==> config.mk <==
export PLATFORM = ihp-sg13g2
export DESIGN_NAME = control_unit_flat
export DESIGN_NICKNAME = d
export VERILOG_FILES = /design/src/rtl/cu_pkg.sv /design/src/rtl/control_unit_if.sv /design/src/rtl/control_unit_alu.sv /design/src/rtl/control_unit.sv /design/src/flat_wrapper.sv
export SDC_FILE = /design/constraint.sdc
export NUM_CORES = 1
export LEC_CHECK = 0
export BUFFER_PORTS_ARGS = -buffer_cell sg13g2_buf_2
export CAP_MARGIN = 15
export CORE_ASPECT_RATIO = 0.7
export CORE_MARGIN = 35
export CORE_UTILIZATION = 50
export CTS_BUF_LIST = sg13g2_buf_16
export DETAILED_ROUTE_END_ITERATION = 10
export PLACE_DENSITY = 0.78
export SYNTH_ARGS = -nofsm -noshare
export SYNTH_HDL_FRONTEND = slang
export SYNTH_SLANG_ARGS = --single-unit
==> constraint.sdc <==
create_clock -name clk -period 2.4 [get_ports clk]
set_input_delay 0.12 -clock clk [delete_from_list [all_inputs] [get_ports clk]]
set_output_delay 0.12 -clock clk [all_outputs]
set_load 0.02 [all_outputs]
==> src/rtl/cu_pkg.sv <==
// rtl/cu_pkg.sv - opcodes, state encoding, IR fields and ALU op encoding for control_unit
package cu_pkg;

    localparam logic [4:0] OP_NOP = 5'd0;
    localparam logic [4:0] OP_MOV = 5'd1;
    localparam logic [4:0] OP_ADD = 5'd2;
    localparam logic [4:0] OP_SUB = 5'd3;
    localparam logic [4:0] OP_AND = 5'd4;
    localparam logic [4:0] OP_OR  = 5'd5;
    localparam logic [4:0] OP_LDI = 5'd6;
    localparam logic [4:0] OP_JMP = 5'd7;
    localparam logic [4:0] OP_JZ  = 5'd8;
    localparam logic [4:0] OP_HLT = 5'd31;

    typedef logic [2:0] state_t;
    localparam state_t ST_FETCH  = 3'd0;
    localparam state_t ST_DECODE = 3'd1;
    localparam state_t ST_READ_A = 3'd2;
    localparam state_t ST_READ_B = 3'd3;
    localparam state_t ST_EXEC   = 3'd4;
    localparam state_t ST_WB     = 3'd5;
    localparam state_t ST_HALT   = 3'd6;

    localparam int IR_OPC_LSB = 11;
    localparam int IR_RD_LSB  = 8;
    localparam int IR_RS_LSB  = 5;
    localparam int IR_IMM_LSB = 0;

    typedef logic [1:0] alu_op_t;
    localparam alu_op_t ALU_ADD = 2'd0;
    localparam alu_op_t ALU_SUB = 2'd1;
    localparam alu_op_t ALU_AND = 2'd2;
    localparam alu_op_t ALU_OR  = 2'd3;

    function automatic logic is_alu_op(input logic [4:0] opc);
        return (opc == OP_ADD) || (opc == OP_SUB) || (opc == OP_AND) || (opc == OP_OR);
    endfunction

    function automatic alu_op_t alu_op_of(input logic [4:0] opc);
        case (opc)
            OP_SUB:  return ALU_SUB;
            OP_AND:  return ALU_AND;
            OP_OR:   return ALU_OR;
            default: return ALU_ADD;
        endcase
    endfunction

endpackage

==> src/rtl/control_unit_if.sv <==
// rtl/control_unit_if.sv - program ROM and register_bank bus between control_unit and its neighbours
interface control_unit_if #(
    parameter int PC_WIDTH = 8
);
    logic [PC_WIDTH-1:0] prog_addr;
    logic [15:0]         prog_data;
    logic [2:0]          rb_selector;
    logic [7:0]          rb_in_data;
    logic                rb_write_en;
    logic                rb_read_en;
    logic [7:0]          rb_out_data;

    modport master (
        output prog_addr, rb_selector, rb_in_data, rb_write_en, rb_read_en,
        input  prog_data, rb_out_data
    );

    modport slave (
        input  prog_addr, rb_selector, rb_in_data, rb_write_en, rb_read_en,
        output prog_data, rb_out_data
    );
endinterface

==> src/rtl/control_unit_alu.sv <==
// rtl/control_unit_alu.sv - combinational 8-bit ALU (ADD/SUB/AND/OR) with carry/borrow and zero
module alu
    import cu_pkg::*;
(
    input  logic [7:0] a,
    input  logic [7:0] b,
    input  logic [1:0] op,
    output logic [7:0] result,
    output logic       carry,
    output logic       zero
);
    logic [8:0] wide;

    // Bit 8 of the 9-bit difference is the borrow, set exactly when a < b.
    always_comb begin
        wide   = '0;
        result = '0;
        carry  = 1'b0;
        case (op)
            ALU_ADD: begin
                wide   = {1'b0, a} + {1'b0, b};
                result = wide[7:0];
                carry  = wide[8];
            end
            ALU_SUB: begin
                wide   = {1'b0, a} - {1'b0, b};
                result = wide[7:0];
                carry  = wide[8];
            end
            ALU_AND: result = a & b;
            default: result = a | b;
        endcase
    end

    assign zero = (result == 8'h00);
endmodule

==> src/rtl/control_unit.sv <==
// rtl/control_unit.sv - multi-cycle sequencer driving register_bank; ILLEGAL_OP_HALT_EN halts on illegal opcodes
module control_unit
    import cu_pkg::*;
#(
    parameter int                  PC_WIDTH = 8,
    parameter logic [PC_WIDTH-1:0] RESET_PC = '0
) (
    input  logic           clk,
    input  logic           rst_n,
    control_unit_if.master bus,
    output logic           zero_flag,
    output logic           carry_flag,
    output logic           halted,
    output logic           illegal_op
);
    state_t              state_q, state_d;
    logic [PC_WIDTH-1:0] pc_q, pc_d, pc_inc, jmp_target;
    logic [15:0]         ir_q, ir_d;
    logic [7:0]          a_q, a_d, b_q, b_d;
    logic                z_q, z_d, c_q, c_d;
    logic [4:0]          opc_ir, opc_rom;
    logic [2:0]          rd, rs;
    logic [7:0]          imm, alu_b, alu_result;
    logic                alu_carry, alu_zero;

    assign opc_ir     = ir_q[IR_OPC_LSB +: 5];
    assign opc_rom    = bus.prog_data[IR_OPC_LSB +: 5];
    assign rd         = ir_q[IR_RD_LSB +: 3];
    assign rs         = ir_q[IR_RS_LSB +: 3];
    assign imm        = ir_q[IR_IMM_LSB +: 8];
    assign pc_inc     = pc_q + PC_WIDTH'(1);
    assign jmp_target = PC_WIDTH'(bus.prog_data[IR_IMM_LSB +: 8]);

    // In EXEC the B operand is still on the bank's read port; afterwards it lives in b_q.
    assign alu_b = (state_q == ST_EXEC) ? bus.rb_out_data : b_q;

    alu u_alu (
        .a      (a_q),
        .b      (alu_b),
        .op     (alu_op_of(opc_ir)),
        .result (alu_result),
        .carry  (alu_carry),
        .zero   (alu_zero)
    );

`ifdef ILLEGAL_OP_HALT_EN
    logic ill_q, ill_d;
`endif

    always_comb begin
        state_d = state_q;
        pc_d    = pc_q;
        ir_d    = ir_q;
        a_d     = a_q;
        b_d     = b_q;
        z_d     = z_q;
        c_d     = c_q;
`ifdef ILLEGAL_OP_HALT_EN
        ill_d   = ill_q;
`endif
        case (state_q)
            ST_FETCH: state_d = ST_DECODE;
            ST_DECODE: begin
                ir_d = bus.prog_data;
                case (opc_rom)
                    OP_NOP: begin
                        state_d = ST_FETCH;
                        pc_d    = pc_inc;
                    end
                    OP_MOV:                        state_d = ST_READ_B;
                    OP_ADD, OP_SUB, OP_AND, OP_OR: state_d = ST_READ_A;
                    OP_LDI:                        state_d = ST_WB;
                    OP_JMP: begin
                        state_d = ST_FETCH;
                        pc_d    = jmp_target;
                    end
                    OP_JZ: begin
                        state_d = ST_FETCH;
                        pc_d    = z_q ? jmp_target : pc_inc;
                    end
                    OP_HLT: state_d = ST_HALT;
                    default: begin
`ifdef ILLEGAL_OP_HALT_EN
                        state_d = ST_HALT;
                        ill_d   = 1'b1;
`else
                        state_d = ST_FETCH;
                        pc_d    = pc_inc;
`endif
                    end
                endcase
            end
            ST_READ_A: state_d = ST_READ_B;
            ST_READ_B: begin
                if (opc_ir != OP_MOV) begin
                    a_d = bus.rb_out_data;
                end
                state_d = ST_EXEC;
            end
            ST_EXEC: begin
                b_d = bus.rb_out_data;
                if (is_alu_op(opc_ir)) begin
                    z_d = alu_zero;
                    c_d = alu_carry;
                end
                state_d = ST_WB;
            end
            ST_WB: begin
                state_d = ST_FETCH;
                pc_d    = pc_inc;
            end
            ST_HALT: state_d = ST_HALT;
            default: state_d = ST_FETCH;
        endcase
    end

    always_comb begin
        bus.prog_addr   = pc_q;
        bus.rb_read_en  = (state_q == ST_READ_A) || (state_q == ST_READ_B);
        bus.rb_write_en = (state_q == ST_WB);
        bus.rb_selector = (state_q == ST_READ_B) ? rs : rd;
        bus.rb_in_data  = '0;
        if (state_q == ST_WB) begin
            case (opc_ir)
                OP_LDI:  bus.rb_in_data = imm;
                OP_MOV:  bus.rb_in_data = b_q;
                default: bus.rb_in_data = alu_result;
            endcase
        end
    end

    always_ff @(posedge clk or negedge rst_n) begin
        if (!rst_n) begin
            state_q <= ST_FETCH;
            pc_q    <= RESET_PC;
            ir_q    <= '0;
            a_q     <= '0;
            b_q     <= '0;
            z_q     <= 1'b0;
            c_q     <= 1'b0;
        end else begin
            state_q <= state_d;
            pc_q    <= pc_d;
            ir_q    <= ir_d;
            a_q     <= a_d;
            b_q     <= b_d;
            z_q     <= z_d;
            c_q     <= c_d;
        end
    end

`ifdef ILLEGAL_OP_HALT_EN
    always_ff @(posedge clk or negedge rst_n) begin
        if (!rst_n) begin
            ill_q <= 1'b0;
        end else begin
            ill_q <= ill_d;
        end
    end
    assign illegal_op = ill_q;
`else
    assign illegal_op = 1'b0;
`endif

    assign zero_flag  = z_q;
    assign carry_flag = c_q;
    assign halted     = (state_q == ST_HALT);
endmodule
==> src/flat_wrapper.sv <==
// flat-port wrapper written by rule: the top's interface ports become plain ports
module control_unit_flat import cu_pkg::*;
#(
    parameter int                  PC_WIDTH = 8,
    parameter logic [PC_WIDTH-1:0] RESET_PC = '0
)
  (clk, rst_n, zero_flag, carry_flag, halted, illegal_op, bus_prog_addr, bus_rb_selector, bus_rb_in_data, bus_rb_write_en, bus_rb_read_en, bus_prog_data, bus_rb_out_data);
  control_unit_if #(.PC_WIDTH(PC_WIDTH)) bus_i ();
  input  logic clk;
  input  logic rst_n;
  output logic zero_flag;
  output logic carry_flag;
  output logic halted;
  output logic illegal_op;
  output wire logic [$bits(bus_i.prog_addr)-1:0] bus_prog_addr;
  output wire logic [$bits(bus_i.rb_selector)-1:0] bus_rb_selector;
  output wire logic [$bits(bus_i.rb_in_data)-1:0] bus_rb_in_data;
  output wire logic [$bits(bus_i.rb_write_en)-1:0] bus_rb_write_en;
  output wire logic [$bits(bus_i.rb_read_en)-1:0] bus_rb_read_en;
  input wire logic [$bits(bus_i.prog_data)-1:0] bus_prog_data;
  input wire logic [$bits(bus_i.rb_out_data)-1:0] bus_rb_out_data;
  assign bus_prog_addr = bus_i.prog_addr;
  assign bus_rb_selector = bus_i.rb_selector;
  assign bus_rb_in_data = bus_i.rb_in_data;
  assign bus_rb_write_en = bus_i.rb_write_en;
  assign bus_rb_read_en = bus_i.rb_read_en;
  assign bus_i.prog_data = bus_prog_data;
  assign bus_i.rb_out_data = bus_rb_out_data;
  control_unit #(.PC_WIDTH(PC_WIDTH), .RESET_PC(RESET_PC)) u_core (.clk(clk), .rst_n(rst_n), .bus(bus_i), .zero_flag(zero_flag), .carry_flag(carry_flag), .halted(halted), .illegal_op(illegal_op));
endmodule
==> ihp-sg13g2_excerpts/config.mk <==
# Some lines of ihp-sg13g2/config.mk
# The design's config.mk overrides what is set with ?=.
export DONT_USE_CELLS += \
sg13g2_lgcp_1 \
sg13g2_sighold \
sg13g2_slgcp_1 \
sg13g2_dfrbp_2
export CORE_MARGIN ?= 17.5
export PLACE_DENSITY ?= 0.65
export MIN_ROUTING_LAYER    ?= Metal2
export MAX_ROUTING_LAYER    ?= Metal5
==> ihp-sg13g2_excerpts/tech.lef <==
# Some lines of ihp-sg13g2/lef/sg13g2_tech.lef
LAYER Metal2
  TYPE ROUTING ;
  DIRECTION VERTICAL ;
  PITCH 0.48 ;
  WIDTH 0.20 ;
END Metal2
LAYER Metal3
  TYPE ROUTING ;
  DIRECTION HORIZONTAL ;
  PITCH 0.42 ;
  WIDTH 0.20 ;
END Metal3
LAYER Metal4
  TYPE ROUTING ;
  DIRECTION VERTICAL ;
  PITCH 0.48 ;
  WIDTH 0.20 ;
END Metal4
LAYER Metal5
  TYPE ROUTING ;
  DIRECTION HORIZONTAL ;
  PITCH 0.42 ;
  WIDTH 0.20 ;
END Metal5
# Some lines of ihp-sg13g2/lef/sg13g2_stdcell.lef
SITE CoreSite
  CLASS CORE ;
  SIZE 0.48 BY 3.78 ;
END CoreSite
==> ihp-sg13g2_excerpts/setRC.tcl <==
# Some lines of ihp-sg13g2/setRC.tcl
# Resistance in kohm and capacitance in pF, per um of wire. Final timing uses extracted values instead.
set_layer_rc -layer Metal2 -resistance 2.53519E-03 -capacitance 1.69121E-04
set_layer_rc -layer Metal3 -resistance 1.54329E-03 -capacitance 1.82832E-04
set_layer_rc -layer Metal4 -resistance 6.31424E-04 -capacitance 1.66454E-04
set_layer_rc -layer Metal5 -resistance 6.84051E-04 -capacitance 8.57431E-05
set_wire_rc -signal -resistance 2.07259E-03 -capacitance 1.73072E-04
set_wire_rc -clock -resistance 2.48603E-03 -capacitance 1.44812E-04
==> ihp-sg13g2_excerpts/cells.lib <==
/* Excerpt of the cell library that the flow read, with its values unchanged. Cells: for some kinds
   of gate, the type with the most instances after synthesis of run 1. Some cells of the worst setup
   path after synthesis of run 1 are included. Some of that path's arcs have their delay table, in
   full. Of an arc's conditions, only those that set its delay on the path are kept. The other
   tables are samples, cut to their first index points. Everything else is left out. */
/* ihp-sg13g2/lib/sg13g2_stdcell_typ_1p20V_25C.lib */
library (sg13g2_stdcell_typ_1p20V_25C) {
  delay_model : table_lookup;
  capacitive_load_unit (1,pf);
  leakage_power_unit : "1pW";
  time_unit : "1ns";
  voltage_unit : "1V";
  nom_temperature : 25;
  nom_voltage : 1.2;
  operating_conditions (sg13g2_stdcell_typ_1p20V_25C) {
    process : 1;
    temperature : 25;
    voltage : 1.2;
  }
  power_lut_template (POWER_7x7ds1) {
    variable_1 : input_transition_time;
    variable_2 : total_output_net_capacitance;
  }
  lu_table_template (TIMING_DELAY_7x7ds1) {
    variable_1 : input_net_transition;
    variable_2 : total_output_net_capacitance;
  }
  power_lut_template (passive_POWER_7x1ds1) {
    variable_1 : input_transition_time;
  }
  cell (sg13g2_a21oi_1) {
    area : 9.072;
    cell_leakage_power : 114.477;
    pin (Y) {
      direction : "output";
      function : "!((A1*A2)+B1)";
      max_capacitance : 0.3;
    }
    pin (A1) {
      direction : "input";
      capacitance : 0.00301392;
    }
    pin (A2) {
      direction : "input";
      capacitance : 0.00304949;
    }
    pin (B1) {
      direction : "input";
      capacitance : 0.00287829;
    }
  }
  cell (sg13g2_a21oi_2) {
    area : 14.5152;
    pin (Y) {
      direction : "output";
      function : "!((A1*A2)+B1)";
      max_capacitance : 0.6;
      timing () {
        related_pin : "B1";
        timing_sense : negative_unate;
        timing_type : combinational;
        when : "(A1 * !A2)";
        cell_fall (TIMING_DELAY_7x7ds1) {
          index_1 ("0.0186, 0.0966, 0.174, 0.3294, 0.6408, 1.263, 2.5074");
          index_2 ("0.001, 0.0468, 0.078, 0.1296, 0.216, 0.36, 0.6");
          values ( \
            "0.0200406, 0.0739098, 0.108519, 0.165749, 0.261548, 0.421173, 0.687107", \
            "0.0394624, 0.119988, 0.157618, 0.216028, 0.3119, 0.471491, 0.737727", \
            "0.0497939, 0.154382, 0.198627, 0.262377, 0.360806, 0.520725, 0.786384", \
            "0.0622819, 0.205823, 0.262563, 0.340039, 0.450943, 0.616969, 0.883554", \
            "0.0789811, 0.281389, 0.358929, 0.461097, 0.599113, 0.792207, 1.0768", \
            "0.099006, 0.385669, 0.496649, 0.637281, 0.824483, 1.07112, 1.41148", \
            "0.121856, 0.518817, 0.680443, 0.886036, 1.14591, 1.48727, 1.9311" \
          );
        }
      }
    }
    pin (A1) {
      direction : "input";
      capacitance : 0.00581304;
    }
    pin (A2) {
      direction : "input";
      capacitance : 0.00608028;
    }
    pin (B1) {
      direction : "input";
      capacitance : 0.00564011;
    }
  }
  cell (sg13g2_buf_1) {
    area : 7.2576;
    cell_leakage_power : 110.317;
    pin (X) {
      direction : "output";
      function : "A";
      max_capacitance : 0.3;
    }
    pin (A) {
      direction : "input";
      capacitance : 0.00226339;
    }
  }
  cell (sg13g2_buf_2) {
    area : 9.072;
    pin (X) {
      direction : "output";
      function : "A";
      max_capacitance : 0.6;
      timing () {
        related_pin : "A";
        timing_sense : positive_unate;
        timing_type : combinational;
        cell_fall (TIMING_DELAY_7x7ds1) {
          index_1 ("0.0186, 0.0966, 0.174, 0.3294, 0.6408, 1.263, 2.5074");
          index_2 ("0.001, 0.0468, 0.078, 0.1296, 0.216, 0.36, 0.6");
          values ( \
            "0.0610477, 0.122568, 0.157706, 0.215185, 0.311077, 0.470558, 0.736255", \
            "0.0973287, 0.160149, 0.195372, 0.252816, 0.348678, 0.508213, 0.773823", \
            "0.121182, 0.185907, 0.221283, 0.278717, 0.374545, 0.533945, 0.799671", \
            "0.154834, 0.224317, 0.259635, 0.317004, 0.4127, 0.572011, 0.837483", \
            "0.200369, 0.278554, 0.314848, 0.371552, 0.466412, 0.625818, 0.890958", \
            "0.25536, 0.348347, 0.386094, 0.442896, 0.537948, 0.696205, 0.961124", \
            "0.323575, 0.436744, 0.478766, 0.539276, 0.635419, 0.794093, 1.05872" \
          );
        }
      }
    }
    pin (A) {
      direction : "input";
      capacitance : 0.00261926;
    }
  }
  cell (sg13g2_dfrbpq_1) {
    area : 48.9888;
    cell_leakage_power : 510.516;
    pin (Q) {
      direction : "output";
      function : "IQ";
      max_capacitance : 0.3;
    }
    pin (CLK) {
      direction : "input";
      capacitance : 0.00276968;
      internal_power () {
        rise_power (passive_POWER_7x1ds1) {
          index_1 ("0.0186, 0.0966, 0.174");
          values ( \
            "0.0110468, 0.0106605, 0.0106869" \
          );
        }
      }
    }
    pin (D) {
      direction : "input";
      capacitance : 0.00141962;
    }
    pin (RESET_B) {
      direction : "input";
      capacitance : 0.00508666;
    }
    ff (IQ,IQN) {
      clear : "RESET_B'";
      clocked_on : "CLK";
      next_state : "D";
    }
  }
  cell (sg13g2_nand2_1) {
    area : 7.2576;
    cell_leakage_power : 81.2456;
    pin (Y) {
      direction : "output";
      function : "!(A*B)";
      max_capacitance : 0.3;
    }
    pin (A) {
      direction : "input";
      capacitance : 0.00288593;
    }
    pin (B) {
      direction : "input";
      capacitance : 0.00297812;
    }
  }
  cell (sg13g2_o21ai_1) {
    area : 9.072;
    cell_leakage_power : 126.64;
    pin (Y) {
      direction : "output";
      function : "!((A1+A2)*B1)";
      max_capacitance : 0.3;
      timing () {
        related_pin : "A1";
        timing_sense : negative_unate;
        timing_type : combinational;
        cell_rise (TIMING_DELAY_7x7ds1) {
          index_1 ("0.0186, 0.0966, 0.174, 0.3294, 0.6408, 1.263, 2.5074");
          index_2 ("0.001, 0.0234, 0.039, 0.0648, 0.108, 0.18, 0.3");
          values ( \
            "0.0668415, 0.223627, 0.330984, 0.508018, 0.804765, 1.29807, 2.12143", \
            "0.0953483, 0.256032, 0.363672, 0.540956, 0.837477, 1.33134, 2.15476", \
            "0.113884, 0.283765, 0.391799, 0.569293, 0.86581, 1.36012, 2.18272", \
            "0.14018, 0.334521, 0.447091, 0.626565, 0.923634, 1.41808, 2.24234", \
            "0.177062, 0.419033, 0.545726, 0.737104, 1.04045, 1.5361, 2.35958", \
            "0.230108, 0.545586, 0.69841, 0.92049, 1.25197, 1.76604, 2.59242", \
            "0.311662, 0.729801, 0.929623, 1.20332, 1.59581, 2.17108, 3.04503" \
          );
        }
      }
      internal_power () {
        related_pin : "B1";
        rise_power (POWER_7x7ds1) {
          index_1 ("0.0186, 0.0966, 0.174");
          index_2 ("0.001, 0.0234");
          values ( \
            "0.00172614, 0.00224959", \
            "0.00156982, 0.00200902", \
            "0.00172095, 0.00186158" \
          );
        }
      }
    }
    pin (A1) {
      direction : "input";
      capacitance : 0.00337155;
    }
    pin (A2) {
      direction : "input";
      capacitance : 0.0033406;
    }
    pin (B1) {
      direction : "input";
      capacitance : 0.00320963;
    }
  }
}
* Word-level counts from Yosys, hierarchy flattened
Cells that the tools add are included.
Word-level totals: output and inout bits 25, register bits 45, input bits 26, word-level logic and storage cells 62
Operators by class: add/sub/neg operators 3, multiplexer cells 12, bitwise logic cells 2, eq/ne operators 25, reduce and logical (&&, ||, !) cells 13
Operators by type and width (number):
- 8-bit case mux with 3 select lines | 2
- 5-bit by 3-bit equality test with 1-bit output (second input constant) | 7
- 8-bit case mux with 2 select lines | 2
- 8-bit 2-to-1 mux | 3
- 5-bit by 2-bit equality test with 1-bit output (second input constant) | 4
- 3-bit case mux with 6 select lines | 1
- 3-bit case mux with 4 select lines | 1
- 5-bit by 1-bit equality test with 1-bit output (second input constant) | 2
- 8-bit by 8-bit adder with 9-bit output | 1
- 3-bit equality test (second input constant) | 3
- 8-bit by 8-bit subtractor with 9-bit output | 1
- 8-bit by 1-bit adder with 8-bit output (second input constant) | 1
- 8-bit bitwise AND | 1
- 8-bit zero test | 1
- 8-bit bitwise OR | 1
- 7-bit OR reduction | 1
- 3-bit by 2-bit equality test with 1-bit output (second input constant) | 2
- 2-bit case mux with 3 select lines | 1
- 2-bit AND reduction | 3
- 5-bit by 4-bit equality test with 1-bit output (second input constant) | 1
- 5-bit equality test (second input constant) | 1
- 5-bit by 1-bit != test with 1-bit output (second input constant) | 1
- 1-bit logical OR | 4
- 4-bit OR reduction | 1
- other kinds (9) | 9

* Depth between registers and ports, before layout
Gate-level depths: netlist of run 1.
depth in word-level cells 6, mapped depth 15

* By module
A second synthesis of run 1 with hierarchy kept.
Unflattened totals: cell total of the unflattened synthesis 438, area total of the unflattened synthesis 6344.2 um^2
Modules (own cells, without submodules):
- control_unit | area an instance 4223.5 um^2, times used 1, cells an instance 219
- alu | area an instance 2120.7 um^2, times used 1, cells an instance 219

* Worst setup path after synthesis of run 1
Ideal clock, no wire load.
path type register to register, start register u_core.state_q[0], end register u_core.z_q (netlist: u_core.zero_flag), slack 0.589 ns, cell stages (with the launch flop) 15, setup time 0.118 ns, required time 2.282 ns, buffers on the path 4, arrival 1.693 ns, cell sequence dfrbpq_1 buf_8 nand2b_1 buf_4 buf_2 o21ai_1 nand4_1 a221oi_1 buf_2 a21oi_2 o21ai_1 a21oi_1 or4_1 nor4_2 a21o_1
On the way: cells in the longest elaborated chain, start to end 5
RTL lines:
- start, declared | RTL line control_unit.sv:16 | state_t state_q, state_d;
- start signal, assigned | RTL line control_unit.sv:142 | state_q <= state_d;
- 3-bit equality test * | RTL line control_unit.sv:35, control_unit.sv:61
- 8-bit 2-to-1 mux | RTL line control_unit.sv:35 | assign alu_b = (state_q == ST_EXEC) ? bus.rb_out_data : b_q;
- 8-bit by 8-bit subtractor with 9-bit output, or another cell as far along | RTL line control_unit_alu.sv:26 | wide = {1'b0, a} - {1'b0, b};
- 8-bit case mux with 3 select lines | RTL line control_unit_alu.sv:19 | case (op)
- 8-bit zero test | RTL line control_unit_alu.sv:35 | assign zero = (result == 8'h00);
- end signal, assigned | RTL line control_unit.sv:147 | z_q <= z_d;
- end, declared | RTL line control_unit.sv:20 | logic z_q, z_d, c_q, c_d;
Mark *: on every way between the ends. The rest lies on a longest branch, timed or not. A chain may end at the register's enable or synchronous reset.

* Worst setup path in the final report of run 1
start register u_core.state_q[2], end output bus_rb_in_data[7]
On the way: cells in the longest elaborated chain, start to end 6
RTL lines:
- 3-bit equality test | RTL line control_unit.sv:35
- 8-bit 2-to-1 mux | RTL line control_unit.sv:35
- 8-bit by 8-bit subtractor with 9-bit output, or another cell as far along | RTL line control_unit_alu.sv:26
- 8-bit case mux with 3 select lines | RTL line control_unit_alu.sv:19
- 8-bit case mux with 2 select lines | RTL line control_unit.sv:124 | case (opc_ir)
- 8-bit 2-to-1 mux * | RTL line control_unit.sv:123 | if (state_q == ST_WB) begin
- end, declared | RTL line flat_wrapper.sv:17 | output wire logic [$bits(bus_i.rb_in_data)-1:0] bus_rb_in_data;
Marked as above.

* The excerpt's cells in the synthesized netlist of run 1
Instances and area:
- o21ai_1 | number 56, area of all instances 508.0 um^2
- dfrbpq_1 | number 45, area of all instances 2204.5 um^2
- nand2_1 | number 44, area of all instances 319.3 um^2
- a21oi_1 | number 33, area of all instances 299.4 um^2
- buf_1 | number 33, area of all instances 239.5 um^2
- buf_2 | number 6, area of all instances 54.4 um^2
- a21oi_2 | number 3, area of all instances 43.5 um^2
- types not in the excerpt (30) | number 272, area of all instances 2962.0 um^2
- all cells | number 492, area of all instances 6630.8 um^2

* Cell delays on the worst setup path before layout of run 1
Ideal clock, no wire load.
Launch: path type register to register, clock arrival at the launching flip-flop 0.0000 ns
Arcs:
- dfrbpq_1 | arc CLK->Q, edge in and out rise->fall, input transition 0.0000 ns, fanout 1, load capacitance 0.0084 pF, arc delay 0.1635 ns
- buf_8 | arc A->X, edge in and out fall->fall, input transition 0.0358 ns, fanout 7, load capacitance 0.0222 pF, arc delay 0.0787 ns
- nand2b_1 | arc A_N->Y, edge in and out fall->fall, input transition 0.0245 ns, fanout 1, load capacitance 0.0036 pF, arc delay 0.0760 ns
- buf_4 | arc A->X, edge in and out fall->fall, input transition 0.0364 ns, fanout 6, load capacitance 0.0204 pF, arc delay 0.0845 ns
- buf_2 | arc A->X, edge in and out fall->fall, input transition 0.0311 ns, fanout 10, load capacitance 0.0288 pF, arc delay 0.1043 ns
- o21ai_1 | arc A2->Y, edge in and out fall->rise, input transition 0.0562 ns, fanout 1, load capacitance 0.0031 pF, arc delay 0.0880 ns
- nand4_1 | arc C->Y, edge in and out rise->fall, input transition 0.0730 ns, fanout 2, load capacitance 0.0060 pF, arc delay 0.1373 ns
- a221oi_1 | arc B1->Y, edge in and out fall->rise, input transition 0.1169 ns, fanout 1, load capacitance 0.0027 pF, arc delay 0.1425 ns
- buf_2 | arc A->X, edge in and out rise->rise, input transition 0.1039 ns, fanout 6, load capacitance 0.0243 pF, arc delay 0.1321 ns
- a21oi_2 | arc B1->Y, edge in and out rise->fall, input transition 0.0626 ns, fanout 3, load capacitance 0.0088 pF, arc delay 0.0428 ns
- o21ai_1 | arc A1->Y, edge in and out fall->rise, input transition 0.0495 ns, fanout 1, load capacitance 0.0031 pF, arc delay 0.0930 ns
- a21oi_1 | arc A2->Y, edge in and out rise->fall, input transition 0.0751 ns, fanout 1, load capacitance 0.0026 pF, arc delay 0.0717 ns
- or4_1 | arc A->X, edge in and out fall->fall, input transition 0.0419 ns, fanout 2, load capacitance 0.0087 pF, arc delay 0.2239 ns
- nor4_2 | arc A->Y, edge in and out fall->rise, input transition 0.0602 ns, fanout 1, load capacitance 0.0028 pF, arc delay 0.1359 ns
- a21o_1 | arc A2->X, edge in and out rise->rise, input transition 0.0968 ns, fanout 1, load capacitance 0.0014 pF, arc delay 0.1193 ns
End of the path: arrival 1.6935 ns, required time 2.2825 ns, slack 0.5890 ns

==> PnR_summary.wiki, run 1 <==
{| class="wikitable"
! Metric !! Value
|-
| Tightest slew margin relative to the limit || 78.8%
|-
| Clock network latency to the later pin of the worst-skew pair || 0.16 ns
|-
| Upper clock frequency limit || 437 MHz
|-
| Worst reg2reg endpoint || u_core.zero_flag$_DFFE_PN0P_
|-
| CTS Root Buffer Type || sg13g2_buf_16
|-
| Critical path's slowest cell || sg13g2_a221oi_1
|-
| Sum of routed wire length over all layers || 16,500 um
|-
| IR drop worst, VDD || 11,700 uV
|-
| Number of max-fanout violations in the final report || 0
|-
| Number of H-tree levels || 3
|-
| Leakage power total || 347 nW
|-
| Final setup fails || 0
|-
| Number of iterations in the first detailed-routing pass || 4
|-
| Global route total overflow || 0
|-
| X dimension of the die || 208 um
|-
| Flops & latches, synth || 45
|-
| Total nets after synthesis || 518
|-
| # port buffers || 49
|-
| CP required || 2.28 ns
|-
| Floorplan row count || 24
|-
| Wire length of the first global-routing pass || 24,700 um
|-
| Power per Cell Area || 681 nW/um2
|-
| Avg Synthesized Cell Area || 13.5 um2
|-
| Net count of the finished layout || 585
|-
| Post-synth design cell area || 6630 um2
|-
| Crit-path max FO || 7
|-
| Ratio of cells with drive above 1 in the final layout || 15.2%
|-
| Top-level port count || 51
|-
| Sinks on Clock Net || 45
|-
| Area occupied by multi-input gates || 3860 um2
|-
| Initial cell density of the core || 53.2%
|-
| Layout-stage area growth over the synthesis result || 13.6%
|-
| Core utilization of the finished layout || 60.5%
|-
| Height of the die || 166 um
|-
| Final setup slack of the worst path || 0.114 ns
|-
| Post-DRT Antenna Nets || 0
|-
| Hold Slack || 0.133 ns
|-
| Hold buffers post-CTS || 0
|-
| Area taken by flip-flops and latches || 2210 um2
|-
| Vias per std cell || 6.89
|-
| Post-route DRC violation count || 0
|-
| Endpoint type of the worst setup path || output pin
|-
| CP dominant cell by count || sg13g2_nand3_1
|-
| Part of the Yosys area used for sequential elements || 33.2%
|-
| Dominant register cell in the synthesized netlist || sg13g2_dfrbpq_1
|-
| Die ar. || 34,500 um2
|-
| Initial antenna violation count || 0
|-
| Origin of the worst min-delay path || bus_rb_out_data[5]
|-
| Critical-path cell list || nor2b_2, buf_8, buf_1, a21oi_1, a221oi_1, nand3_1, nand3_1, buf_4, nand3_1, nand3_1, mux2_1, a221oi_1, o21ai_1, buf_2
|-
| Hold Path End || u_core.a_q[5]$_DFFE_PN0P_
|-
| Average routed wire per standard cell || 29.4 um
|-
| Pin count of the biggest net entering global routing || 9
|-
| Final Cycle Share || 95.3%
|-
| Type of the tightest min-delay check || primary input to register
|-
| Worst flop-to-flop path startpoint || u_core.state_q[2]$_DFF_PN0_
|-
| Logic depth of the worst register-to-register path || 14
|-
| Kind of start point of the critical path || register
|-
| Setup clock skew after layout || 0.00390 ns
|-
| Total clock buffers created by CTS || 9
|-
| Hold Violations, Final || 0
|-
| Final critical-path required period || 2.29 ns
|-
| Yosys Warn Count || 1
|-
| Hold-critical path depth || 3
|-
| Routability cong. || 0.496
|-
| Tap Count || 0
|-
| Maximum clock path buffer count || 2
|-
| Total via count after detailed routing || 3,859
|-
| Cell family with most CP delay || compound AO/OA/AOI/OAI gates
|-
| Max Slew Vio Count || 0
|-
| Via count of the first global-routing pass || 3,782
|-
| Worst Max-Slew Pin Slew || 0.533 ns
|-
| DP Wirelength || 13,000 um
|-
| Worst-case setup slack after placement || 0.123 ns
|-
| Crit path DAT || 2.17 ns
|-
| TritonCTS clock tree || built
|-
| Yosys cell types || 37
|-
| CP max stage delay || 0.23 ns
|-
| Worst-case register-to-register setup slack || 0.25 ns
|-
| GR Util All Layers || 6.05%
|-
| Core footprint || 12,500 um2
|-
| Combined buffer and inverter count along the critical path || 4
|-
| Class of the most critical setup path || register to output pin
|-
| Ant diodes || 0
|-
| Count of routing violations after the opening detailed-route iteration || 338
|-
| Gate Count Post-Synth || 492
|-
| Maxcap violations || 0
|-
| Clock-pin slew of the registers on the worst-case setup and hold paths || 0.02 ns
|-
| Filler instances || 695
|-
| Post-layout total power || 0.00513 W
|-
| Run status || complete, no violations
|}
## sequential cells by signal, indices dropped and copies added (netlist names)
| register | cells |
|---|---|
| u_core.b_q | 8 |
| u_core.state_q | 3 |
| u_core.bus.prog_addr | 8 |
| u_core.carry_flag | 1 |
| u_core.zero_flag | 1 |
| u_core.a_q | 8 |
| u_core.ir_q | 16 |
## layout make-up
| cell class | count | share of cell area (%) |
|---|---|---|
| Tie cell | 1 | 0.0963 |
| Clock buffer | 9 | 5.42 |
| Clock inverter | 3 | 0.217 |
| Timing Repair Buffer | 102 | 11.5 |
| Inverter | 31 | 2.29 |
| Sequential cell | 45 | 29.3 |
| Multi-Input combinational cell | 369 | 51.2 |
## per-stage QoR
step                      TNS [ns]  std cells  instance area [um2]
after floorplan                  0        492                 6630
after global placement           0        536                 6960
after detailed placement         0        536                 6960
after CTS                        0        550                 7400
after global routing      -0.00630        560                 7530
final                            0        560                 7530
## power by group
part | switching, W | internal (W)
combinational | 0.00149 | 0.00109
sequential | 0.000243 | 0.00150
clock | 0.000249 | 0.000548
## worst min-delay path, stage by stage
cell,delay (ns)
sg13g2_buf_2,0.07
sg13g2_nand2_1,0.04
sg13g2_o21ai_1,0.04
## cells in the mapped netlist, types with 10 or more instances
master	number	share of area [%]
sg13g2_mux2_1	26	7.1
sg13g2_xnor2_1	16	3.5
sg13g2_nand3_1	33	4.5
sg13g2_a221oi_1	10	2.2
sg13g2_o21ai_1	56	7.7
sg13g2_dfrbpq_1	45	33
sg13g2_nand2_1	44	4.8
sg13g2_and2_1	11	1.5
sg13g2_inv_1	29	2.4
sg13g2_nor2_1	25	2.7
sg13g2_a21oi_1	33	4.5
sg13g2_nor4_1	11	1.8
sg13g2_nand4_1	15	2.5
sg13g2_a22oi_1	23	3.8
sg13g2_nand2b_1	12	1.6
sg13g2_buf_1	33	3.6
## repair_timing
action	in CTS	in global routing
pin swaps	1	11
gates resized for setup	0	10
setup buffers	2	10
setup endpoints to repair	3	6
## layout by cell type (no fill, tap or decap), drive strengths merged
cell type and n:
xnor2 16, or4 1, xor2 1, dfrbpq 45
or2 7, nor2b 9, nand3b 2, o21ai 56
a221oi 10, nor4 13, nand2 46, and3 6
nand4 15, nor3 8, mux2 26, buf 111
a21o 6, nand3 33, a21oi 36, nand2b 12
inv 34, a22oi 23, and4 2, nor2 26
or3 4, tielo 1, and2 11
## how the worst max path moves through the flow
stage	from	end	slack, ns	depth (start not counted)
final	u_core.state_q[2]$_DFF_PN0_	bus_rb_in_data[7]	0.11	14
after global routing	u_core.state_q[2]$_DFF_PN0_	bus_rb_in_data[7]	-0.006	14
after CTS	u_core.state_q[2]$_DFF_PN0_	bus_rb_in_data[7]	0.009	13
after detailed placement	u_core.state_q[0]$_DFF_PN0_	u_core.zero_flag$_DFFE_PN0P_	0.12	10
after global placement	u_core.state_q[0]$_DFF_PN0_	u_core.zero_flag$_DFFE_PN0P_	0.29	10
after floorplan	u_core.state_q[0]$_DFF_PN0_	u_core.zero_flag$_DFFE_PN0P_	0.59	14
## metal layers
metal	part of all wire (%)	up-vias	wire length [um]	global-route usage (%)
Metal4	4.2	4	699	0
Metal1	-	1913	-	-
Metal3	48	149	7920	11.1
Metal5	0.50	-	83	0
Metal2	47	1793	7750	13.2
## cell families (layout without fill, tap and decap cells)
logic type	Yosys count	in the layout	synth area share, %
AND/OR/NAND/NOR	195	195	27.0
buffers and inverters	77	145	8.84
multiplexers	26	26	7.11
flip-flops	45	45	33.2
XOR/XNOR	17	17	3.72
other	1	1	0.109
AO/OA/AOI/OAI	131	131	19.9
Note: power is estimated with default switching activity, not from simulation.
==> inputs of run 2 (changes only) <==
CELL_PAD_IN_SITES_DETAIL_PLACEMENT = 1   (was unset)
CELL_PAD_IN_SITES_GLOBAL_PLACEMENT = 1   (was unset)
CORE_UTILIZATION = 46   (was 50)
PLACE_DENSITY = 0.89   (was 0.78)
==> PnR_summary.wiki, run 2 (synthesis gave the netlist of run 1 again) <==
{| class="wikitable"
! Metric !! Value
|-
| Pin count of the biggest net entering global routing || 9 (unchanged)
|-
| Setup clock skew after layout || 0.00577 ns (was 0.00390 ns)
|-
| Cell family with most CP delay || simple AND/OR/NAND/NOR gates (was compound AO/OA/AOI/OAI gates)
|-
| Crit path DAT || 2.20 ns (was 2.17 ns)
|-
| TritonCTS clock tree || built (unchanged)
|-
| Most common cell after layout, fill and taps aside || sg13g2_buf_1
|-
| CP max stage delay || 0.22 ns (was 0.23 ns)
|-
| Critical-path cell list || nor2b_2, buf_8, buf_1, nand4_1, nand4_1, a221oi_1, buf_2, buf_1, nand4_1, nand4_1, nor4_2, o21ai_1, nand2_1, a21oi_1, buf_2 (was nor2b_2, buf_8, buf_1, a21oi_1, a221oi_1, nand3_1, nand3_1, buf_4, nand3_1, nand3_1, mux2_1, a221oi_1, o21ai_1, buf_2)
|-
| Run status || complete, no violations (unchanged)
|-
| Net count of the finished layout || 603 (was 585)
|-
| Count of routing violations after the opening detailed-route iteration || 328 (was 338)
|-
| Number of standard cells in the layout, taps in and fillers out || 578 (was 560)
|-
| Kind of start point of the critical path || register (unchanged)
|-
| Layout-stage area growth over the synthesis result || 16.0% (was 13.6%)
|-
| Metal3 Routed Length || 8560 um (was 7920 um)
|-
| Type of the tightest min-delay check || primary input to register (unchanged)
|-
| Post-route DRC violation count || 0 (unchanged)
|-
| Max Slew Vio Count || 0 (unchanged)
|-
| CP required || 2.28 ns (about the same)
|-
| Ant diodes || 0 (unchanged)
|-
| Total via count after detailed routing || 4,110 (was 3,859)
|-
| CP dominant cell by count || sg13g2_nand4_1 (was sg13g2_nand3_1)
|-
| Initial cell density of the core || 49.1% (was 53.2%)
|-
| Total clock buffers created by CTS || 9 (unchanged)
|-
| Core footprint || 13,500 um2 (was 12,500 um2)
|-
| Clock-pin slew of the registers on the worst-case setup and hold paths || 0.02 ns (about the same)
|-
| X dimension of the die || 214 um (was 208 um)
|-
| CTS Root Buffer Type || sg13g2_buf_16 (unchanged)
|-
| Endpoint type of the worst setup path || output pin (unchanged)
|-
| Sum of routed wire length over all layers || 19,600 um (was 16,500 um)
|-
| Floorplan row count || 25 (was 24)
|-
| Setup repair after global routing missed its margin || true
|-
| Initial antenna violation count || 0 (unchanged)
|-
| Placed cell count || 535 (was 536)
|-
| Upper clock frequency limit || 431 MHz (was 437 MHz)
|-
| Height of the die || 170 um (was 166 um)
|-
| Global route total overflow || 0 (unchanged)
|-
| Number of max-fanout violations in the final report || 0 (unchanged)
|-
| Routability cong. || 0.496 (about the same)
|-
| Post-DRT Antenna Nets || 0 (unchanged)
|-
| Via count of the first global-routing pass || 3,971 (was 3,782)
|-
| GR Util All Layers || 6.78% (was 6.05%)
|-
| Power per Cell Area || 697 nW/um2 (was 681 nW/um2)
|-
| Top-level port count || 51 (unchanged)
|-
| Sinks on Clock Net || 45 (unchanged)
|-
| Worst Max-Slew Pin Slew || 0.530 ns (was 0.533 ns)
|-
| Maxcap violations || 0 (unchanged)
|-
| Maximum clock path buffer count || 2 (unchanged)
|-
| Final setup slack of the worst path || 0.0823 ns (was 0.114 ns)
|-
| IR drop worst, VDD || 12,500 uV (was 11,700 uV)
|-
| Final Cycle Share || 96.6% (was 95.3%)
|-
| Number of iterations in the first detailed-routing pass || 5 (was 4)
|-
| Max reg flops || 16 (unchanged)
|-
| Tap Count || 0 (unchanged)
|-
| Class of the most critical setup path || register to output pin (unchanged)
|-
| Combined buffer and inverter count along the critical path || 5 (was 4)
|-
| Hold Violations, Final || 0 (unchanged)
|-
| Worst-case setup slack after placement || -0.0305 ns (was 0.123 ns)
|-
| DP Wirelength || 14,700 um (was 13,000 um)
|-
| # port buffers || 49 (unchanged)
|-
| Average routed wire per standard cell || 34.0 um (was 29.4 um)
|-
| Final critical-path required period || 2.32 ns (was 2.29 ns)
|-
| Wire length on Metal2 || 10,100 um (was 7750 um)
|-
| Most used cells in the layout excluding fill and tap cells || 63 x sg13g2_buf_1, 56 x sg13g2_o21ai_1, 56 x sg13g2_buf_2 (was 56 x sg13g2_o21ai_1, 56 x sg13g2_buf_2, 44 x sg13g2_nand2_1, 44 x sg13g2_buf_1, 43 x sg13g2_dfrbpq_1)
|-
| Clock network latency to the later pin of the worst-skew pair || 0.17 ns (was 0.16 ns)
|-
| Vias per std cell || 7.11 (was 6.89)
|-
| Leakage power total || 337 nW (was 347 nW)
|-
| Wire length of the first global-routing pass || 28,500 um (was 24,700 um)
|-
| Metal4 routed wirelength || 944 um (was 699 um)
|-
| Crit-path max FO || 8 (was 7)
|-
| Die ar. || 36,400 um2 (was 34,500 um2)
|-
| Top register by number of flip-flops || u_core.ir_q (unchanged)
|-
| Final setup fails || 0 (unchanged)
|-
| Critical path's slowest cell || sg13g2_dfrbpq_2 (was sg13g2_a221oi_1)
|-
| Number of H-tree levels || 3 (unchanged)
|-
| Ratio of cells with drive above 1 in the final layout || 15.2% (about the same)
|-
| Tightest slew margin relative to the limit || 78.8% (about the same)
|}
## run 2: tightest hold or removal path: stages
cell	delay, ns
sg13g2_buf_2	0.07
sg13g2_nand2_1	0.04
sg13g2_o21ai_1	0.04
## run 2: final cells by class
class	instances	area, um2
Clock buffer	9	408
Clock inverter	3	16.3
Fill cell	992	5830
Inverter	31	176
Multi-Input combinational cell	369	3880
Sequential cell	45	2210
Tie cell	1	7.26
Timing Repair Buffer	120	989
## run 2: repair_timing
| item | CTS | global route |
|---|---|---|
| resized for setup | 4 | 15 |
| endpoints found under the setup margin | 5 | 5 |
| setup buffers | 7 | 25 |
| hold buffers | 0 | 0 |
| pin swaps | 5 | 20 |
## run 2: worst paths after layout
check                           slack [ns]  cells after the start                                   to                           startpoint
worst max-delay path                  0.08                     15                    bus_rb_in_data[5]          u_core.state_q[2]$_DFF_PN0_
worst min-delay path                  0.13                      3          u_core.ir_q[11]$_DFFE_PN0P_                    bus_prog_data[11]
worst max register to register        0.12                     15         u_core.zero_flag$_DFFE_PN0P_          u_core.state_q[2]$_DFF_PN0_
worst min register to register        0.30                      2  u_core.bus.prog_addr[7]$_DFFE_PN0P_  u_core.bus.prog_addr[7]$_DFFE_PN0P_
max in group asynchronous             1.45                      4            u_core.a_q[2]$_DFFE_PN0P_                                rst_n
min in group asynchronous             0.16                      1        u_core.carry_flag$_DFFE_PN0P_                                rst_n
## run 2: through the flow
step / instance area (um2) / power [W] / hold WS, ns / setup TNS, ns / utilization, %
2_1_floorplan: 6630 / 0.00358 / 0.216 / 0 / -
3_3_place_gp: 6960 / 0.00406 / 0.281 / 0 / 51.5
3_5_place_dp: 6960 / 0.00419 / 0.289 / -0.0305 / 51.5
4_1_cts: 7450 / 0.00508 / 0.124 / 0 / 55.1
5_1_grt: 7690 / 0.00562 / 0.129 / -0.257 / 56.9
6_report: 7690 / 0.00536 / 0.134 / 0 / 56.9
## run 2: power breakdown
part           switching [W]  internal, W
clock               0.000250     0.000548
combinational        0.00165      0.00116
sequential          0.000252      0.00150
total                0.00215      0.00320
## run 2: per-layer routing
metal | part of all wire [%] | track usage (%)
Metal5 | 0.17 | 0
Metal4 | 4.8 | 0
Metal3 | 44 | 10.9
Metal2 | 51 | 16.8
==> inputs of run 3 (changes only) <==
ABC_AREA = 1   (was unset)
CAP_MARGIN = 20   (was 15)
CORE_UTILIZATION = 44   (was 46)
==> PnR_summary.wiki, run 3 <==
{| class="wikitable"
! Metric !! Value
|-
| Total via count after detailed routing || 2,838 (was 4,110)
|-
| Post-synth design cell area || 5210 um2 (was 6630 um2)
|-
| Wire length of the first global-routing pass || 20,600 um (was 28,500 um)
|-
| Final critical-path required period || 2.20 ns (was 2.32 ns)
|-
| Combined buffer and inverter count along the critical path || 2 (was 5)
|-
| Final Cycle Share || 91.7% (was 96.6%)
|-
| Final setup fails || 0 (unchanged)
|-
| Synth top area cells || sg13g2_dfrbpq_1 42%, sg13g2_nand2_1 10%, sg13g2_inv_1 7.2%, sg13g2_o21ai_1 6.6%, sg13g2_nand3_1 5.1% (was sg13g2_dfrbpq_1 33%, sg13g2_o21ai_1 7.7%, sg13g2_mux2_1 7.1%, sg13g2_nand2_1 4.8%, sg13g2_a21oi_1 4.5%)
|-
| Largest family of logic cells by synthesized area || simple AND/OR/NAND/NOR gates (unchanged)
|-
| Type of the tightest min-delay check || primary input to register (unchanged)
|-
| Max reg flops || 16 (unchanged)
|-
| Share of cell area taken by muxes after synthesis || 4.53% (was 7.11%)
|-
| Post-synthesis share of cell area spent on and, or, nand and nor gates || 28.1% (was 27.0%)
|-
| Yosys Warn Count || 1 (unchanged)
|-
| Cell family with most CP delay || simple AND/OR/NAND/NOR gates (unchanged)
|-
| Net switching power || 0.00161 W (was 0.00215 W)
|-
| Tightest slew margin relative to the limit || 85.6% (was 78.8%)
|-
| Floorplan row count || 23 (was 25)
|-
| CTS Root Buffer Type || sg13g2_buf_16 (unchanged)
|-
| Count of cell instances traversed by the critical path || 21 (was 15)
|-
| Number of max-fanout violations in the final report || 0 (unchanged)
|-
| Internal power || 0.00275 W (was 0.00320 W)
|-
| Initial cell density of the core || 46.2% (was 49.1%)
|-
| Die ar. || 32,200 um2 (was 36,400 um2)
|-
| GR Util All Layers || 5.59% (was 6.78%)
|-
| Area occupied by multi-input gates || 2570 um2 (was 3880 um2)
|-
| Layout-stage area growth over the synthesis result || 19.2% (was 16.0%)
|-
| Max Slew Vio Count || 0 (unchanged)
|-
| Number of iterations in the first detailed-routing pass || 5 (unchanged)
|-
| Net count of the finished layout || 500 (was 603)
|-
| Ratio of cells with drive above 1 in the final layout || 18.7% (was 15.2%)
|-
| Power per Cell Area || 703 nW/um2 (was 697 nW/um2)
|-
| Total clock buffers created by CTS || 9 (unchanged)
|-
| Top-level port count || 51 (unchanged)
|-
| Hold Slack || 0.150 ns (was 0.134 ns)
|-
| Leakage power total || 298 nW (was 337 nW)
|-
| Global route total overflow || 0 (unchanged)
|-
| Vias per std cell || 5.97 (was 7.11)
|-
| Xor/xnor share of the synthesized area || 0.279% (was 3.72%)
|-
| Maximum clock path buffer count || 2 (unchanged)
|-
| Initial antenna violation count || 0 (unchanged)
|-
| Sum of routed wire length over all layers || 13,300 um (was 19,600 um)
|-
| Maxcap violations || 0 (unchanged)
|-
| Metal3 Routed Length || 6490 um (was 8560 um)
|-
| Crit-path max FO || 5 (was 8)
|-
| Filler instances || 828 (was 992)
|-
| Wire length on Metal2 || 6570 um (was 10,100 um)
|-
| CP required || 2.28 ns (about the same)
|-
| Number of H-tree levels || 3 (unchanged)
|-
| Logic pwr share || 43.0% (was 52.4%)
|-
| Yosys top cell area share || 42.3% (was 33.2%)
|-
| Metal4 routed wirelength || 219 um (was 944 um)
|-
| Ant diodes || 0 (unchanged)
|-
| Core utilization of the finished layout || 55.1% (was 56.9%)
|-
| Net switching share of the total power || 36.9% (was 40.2%)
|-
| Avg Synthesized Cell Area || 13.1 um2 (was 13.5 um2)
|-
| Hold Violations, Final || 0 (unchanged)
|-
| Clock network latency to the later pin of the worst-skew pair || 0.16 ns (was 0.17 ns)
|-
| Run status || complete, no violations (unchanged)
|-
| Critical-path cell list || inv_4, nor2_2, nand2_2, nand2_1, nand3_1, o21ai_1, nand2_2, nand2_2, nand2_2, nand2_2, nand2_2, nand2_2, nand2_2, nand2_2, nand2_2, nand3_1, nand3_1, nand2_2, nand2_1, a21oi_1, buf_2 (was nor2b_2, buf_8, buf_1, nand4_1, nand4_1, a221oi_1, buf_2, buf_1, nand4_1, nand4_1, nor4_2, o21ai_1, nand2_1, a21oi_1, buf_2)
|-
| Height of the die || 161 um (was 170 um)
|-
| Area taken by flip-flops and latches || 2210 um2 (about the same)
|-
| Top register by number of flip-flops || u_core.ir_q (unchanged)
|-
| Total nets after synthesis || 424 (was 518)
|-
| Critical path's slowest cell || sg13g2_o21ai_1 (was sg13g2_dfrbpq_2)
|-
| Pin count of the biggest net entering global routing || 9 (unchanged)
|-
| Core footprint || 11,300 um2 (was 13,500 um2)
|-
| Crit path DAT || 2.08 ns (was 2.20 ns)
|-
| # port buffers || 49 (unchanged)
|-
| Routability cong. || 0.526 (was 0.496)
|-
| Cell type contributing the most total cell area after synthesis || sg13g2_dfrbpq_1 (unchanged)
|-
| Count of routing violations after the opening detailed-route iteration || 153 (was 328)
|-
| Clock-pin slew of the registers on the worst-case setup and hold paths || 0.02 ns (about the same)
|-
| Clock network fraction of total power || 18.0% (was 14.9%)
|-
| Hold-critical path depth || 3 (unchanged)
|-
| Class of the most critical setup path || register to output pin (unchanged)
|-
| Logic depth of the worst register-to-register path || 18 (was 15)
|-
| Via count of the first global-routing pass || 3,112 (was 3,971)
|-
| Part of the Yosys area used for sequential elements || 42.3% (was 33.2%)
|-
| Compound-gate portion of the synthesized area || 16.2% (was 19.9%)
|-
| Post-DRT Antenna Nets || 0 (unchanged)
|-
| Leading cell type by number of instances after synthesis || sg13g2_nand2_1 (was sg13g2_o21ai_1)
|-
| Most common cell after layout, fill and taps aside || sg13g2_nand2_1 (was sg13g2_buf_1)
|-
| Tap Count || 0 (unchanged)
|-
| IR drop worst, VDD || 8930 uV (was 12,500 uV)
|-
| TritonCTS clock tree || built (unchanged)
|-
| Most used cells in the layout excluding fill and tap cells || 73 x sg13g2_nand2_1, 71 x sg13g2_inv_1, 51 x sg13g2_buf_2 (was 63 x sg13g2_buf_1, 56 x sg13g2_o21ai_1, 56 x sg13g2_buf_2)
|-
| Most frequent cells after synthesis || 74 x sg13g2_nand2_1, 69 x sg13g2_inv_1, 45 x sg13g2_dfrbpq_1 (was 56 x sg13g2_o21ai_1, 45 x sg13g2_dfrbpq_1, 44 x sg13g2_nand2_1)
|-
| Sinks on Clock Net || 45 (unchanged)
|-
| Flops & latches, synth || 45 (unchanged)
|-
| Endpoint type of the worst setup path || output pin (unchanged)
|-
| Setup clock skew after layout || 0.00376 ns (was 0.00577 ns)
|-
| Flop pwr share || 39.0% (was 32.7%)
|-
| CP dominant cell by count || sg13g2_nand2_2 (was sg13g2_nand4_1)
|-
| Upper clock frequency limit || 454 MHz (was 431 MHz)
|-
| Yosys cell types || 29 (was 37)
|-
| DP Wirelength || 11,000 um (was 14,700 um)
|-
| Gate Count Post-Synth || 398 (was 492)
|-
| Kind of start point of the critical path || register (unchanged)
|-
| Post-route DRC violation count || 0 (unchanged)
|-
| CP max stage delay || 0.23 ns (was 0.22 ns)
|-
| Worst Max-Slew Pin Slew || 0.361 ns (was 0.530 ns)
|-
| Average routed wire per standard cell || 28.1 um (was 34.0 um)
|-
| Dominant register cell in the synthesized netlist || sg13g2_dfrbpq_1 (unchanged)
|-
| X dimension of the die || 200 um (was 214 um)
|}
-- run 3: timing repair --
action	4_1_cts	5_1_grt
setup buffers	0	4
setup endpoints to repair	0	2
hold buffers	0	0
resized for setup	0	6
-- run 3: tightest hold or removal path: stages --
cell and delay, ns:
sg13g2_buf_2 0.06, sg13g2_nand2_1 0.04, sg13g2_a22oi_1 0.05
-- run 3: final timing paths --
kind / from / to / slack, ns
setup / recovery: u_core.state_q[2]$_DFF_PN0_ / bus_rb_in_data[7] / 0.20
hold / removal: bus_prog_data[5] / u_core.bus.prog_addr[5]$_DFFE_PN0P_ / 0.15
setup reg to reg: u_core.state_q[2]$_DFF_PN0_ / u_core.zero_flag$_DFFE_PN0P_ / 0.43
hold reg to reg: u_core.carry_flag$_DFFE_PN0P_ / u_core.carry_flag$_DFFE_PN0P_ / 0.31
max in group asynchronous: rst_n / u_core.a_q[4]$_DFFE_PN0P_ / 1.47
min in group asynchronous: rst_n / u_core.ir_q[12]$_DFFE_PN0P_ / 0.22
-- run 3: logic make-up after synthesis --
| kind of cell | count (synthesis) |
|---|---|
| AO/OA/AOI/OAI | 88 |
| XOR/XNOR | 1 |
| buffers and inverters | 77 |
| flip-flops | 45 |
| multiplexers | 13 |
| other | 1 |
| AND/OR/NAND/NOR | 173 |
-- run 3: cell type report --
cell class / instances / area share [%]
inverter: 70 / 6.25
clock inverter: 3 / 0.263
clock buffer: 9 / 6.58
tie: 1 / 0.117
sequential: 45 / 35.6
timing repair buffer: 72 / 9.91
multi-input combinational: 275 / 41.3
-- run 3: routing by layer --
| metal | vias to the layer above | part of all wire (%) | global-route usage, % |
|---|---|---|---|
| Metal5 | - | 0.33 | 0 |
| Metal1 | 1492 | - | - |
| Metal2 | 1296 | 49 | 12.3 |
| Metal4 | 6 | 1.6 | 0 |
| Metal3 | 44 | 49 | 10.2 |
-- run 3: per-stage QoR --
stage / cell area (um2) / total power (W) / std cells / setup WS, ns / setup TNS, ns
finish: 6210 / 0.00437 / 475 / 0.199 / 0
detailed placement: 5740 / 0.00353 / 459 / 0.273 / 0
global placement: 5740 / 0.00344 / 459 / 0.358 / 0
floorplan: 5210 / 0.00297 / 398 / 0.690 / 0
CTS: 6160 / 0.00435 / 471 / 0.0693 / 0
global route: 6210 / 0.00467 / 475 / -0.00831 / -0.00831
-- run 3: power groups by stage --
stage | Clock (W) | Sequential [W] | Combinational (W)
2_1_floorplan | 0 | 0.00168 | 0.00129
6_report | 0.000786 | 0.00170 | 0.00188
5_1_grt | 0.000824 | 0.00173 | 0.00211
4_1_cts | 0.000797 | 0.00170 | 0.00185
3_3_place_gp | 0 | 0.00169 | 0.00174
3_5_place_dp | 0 | 0.00171 | 0.00183
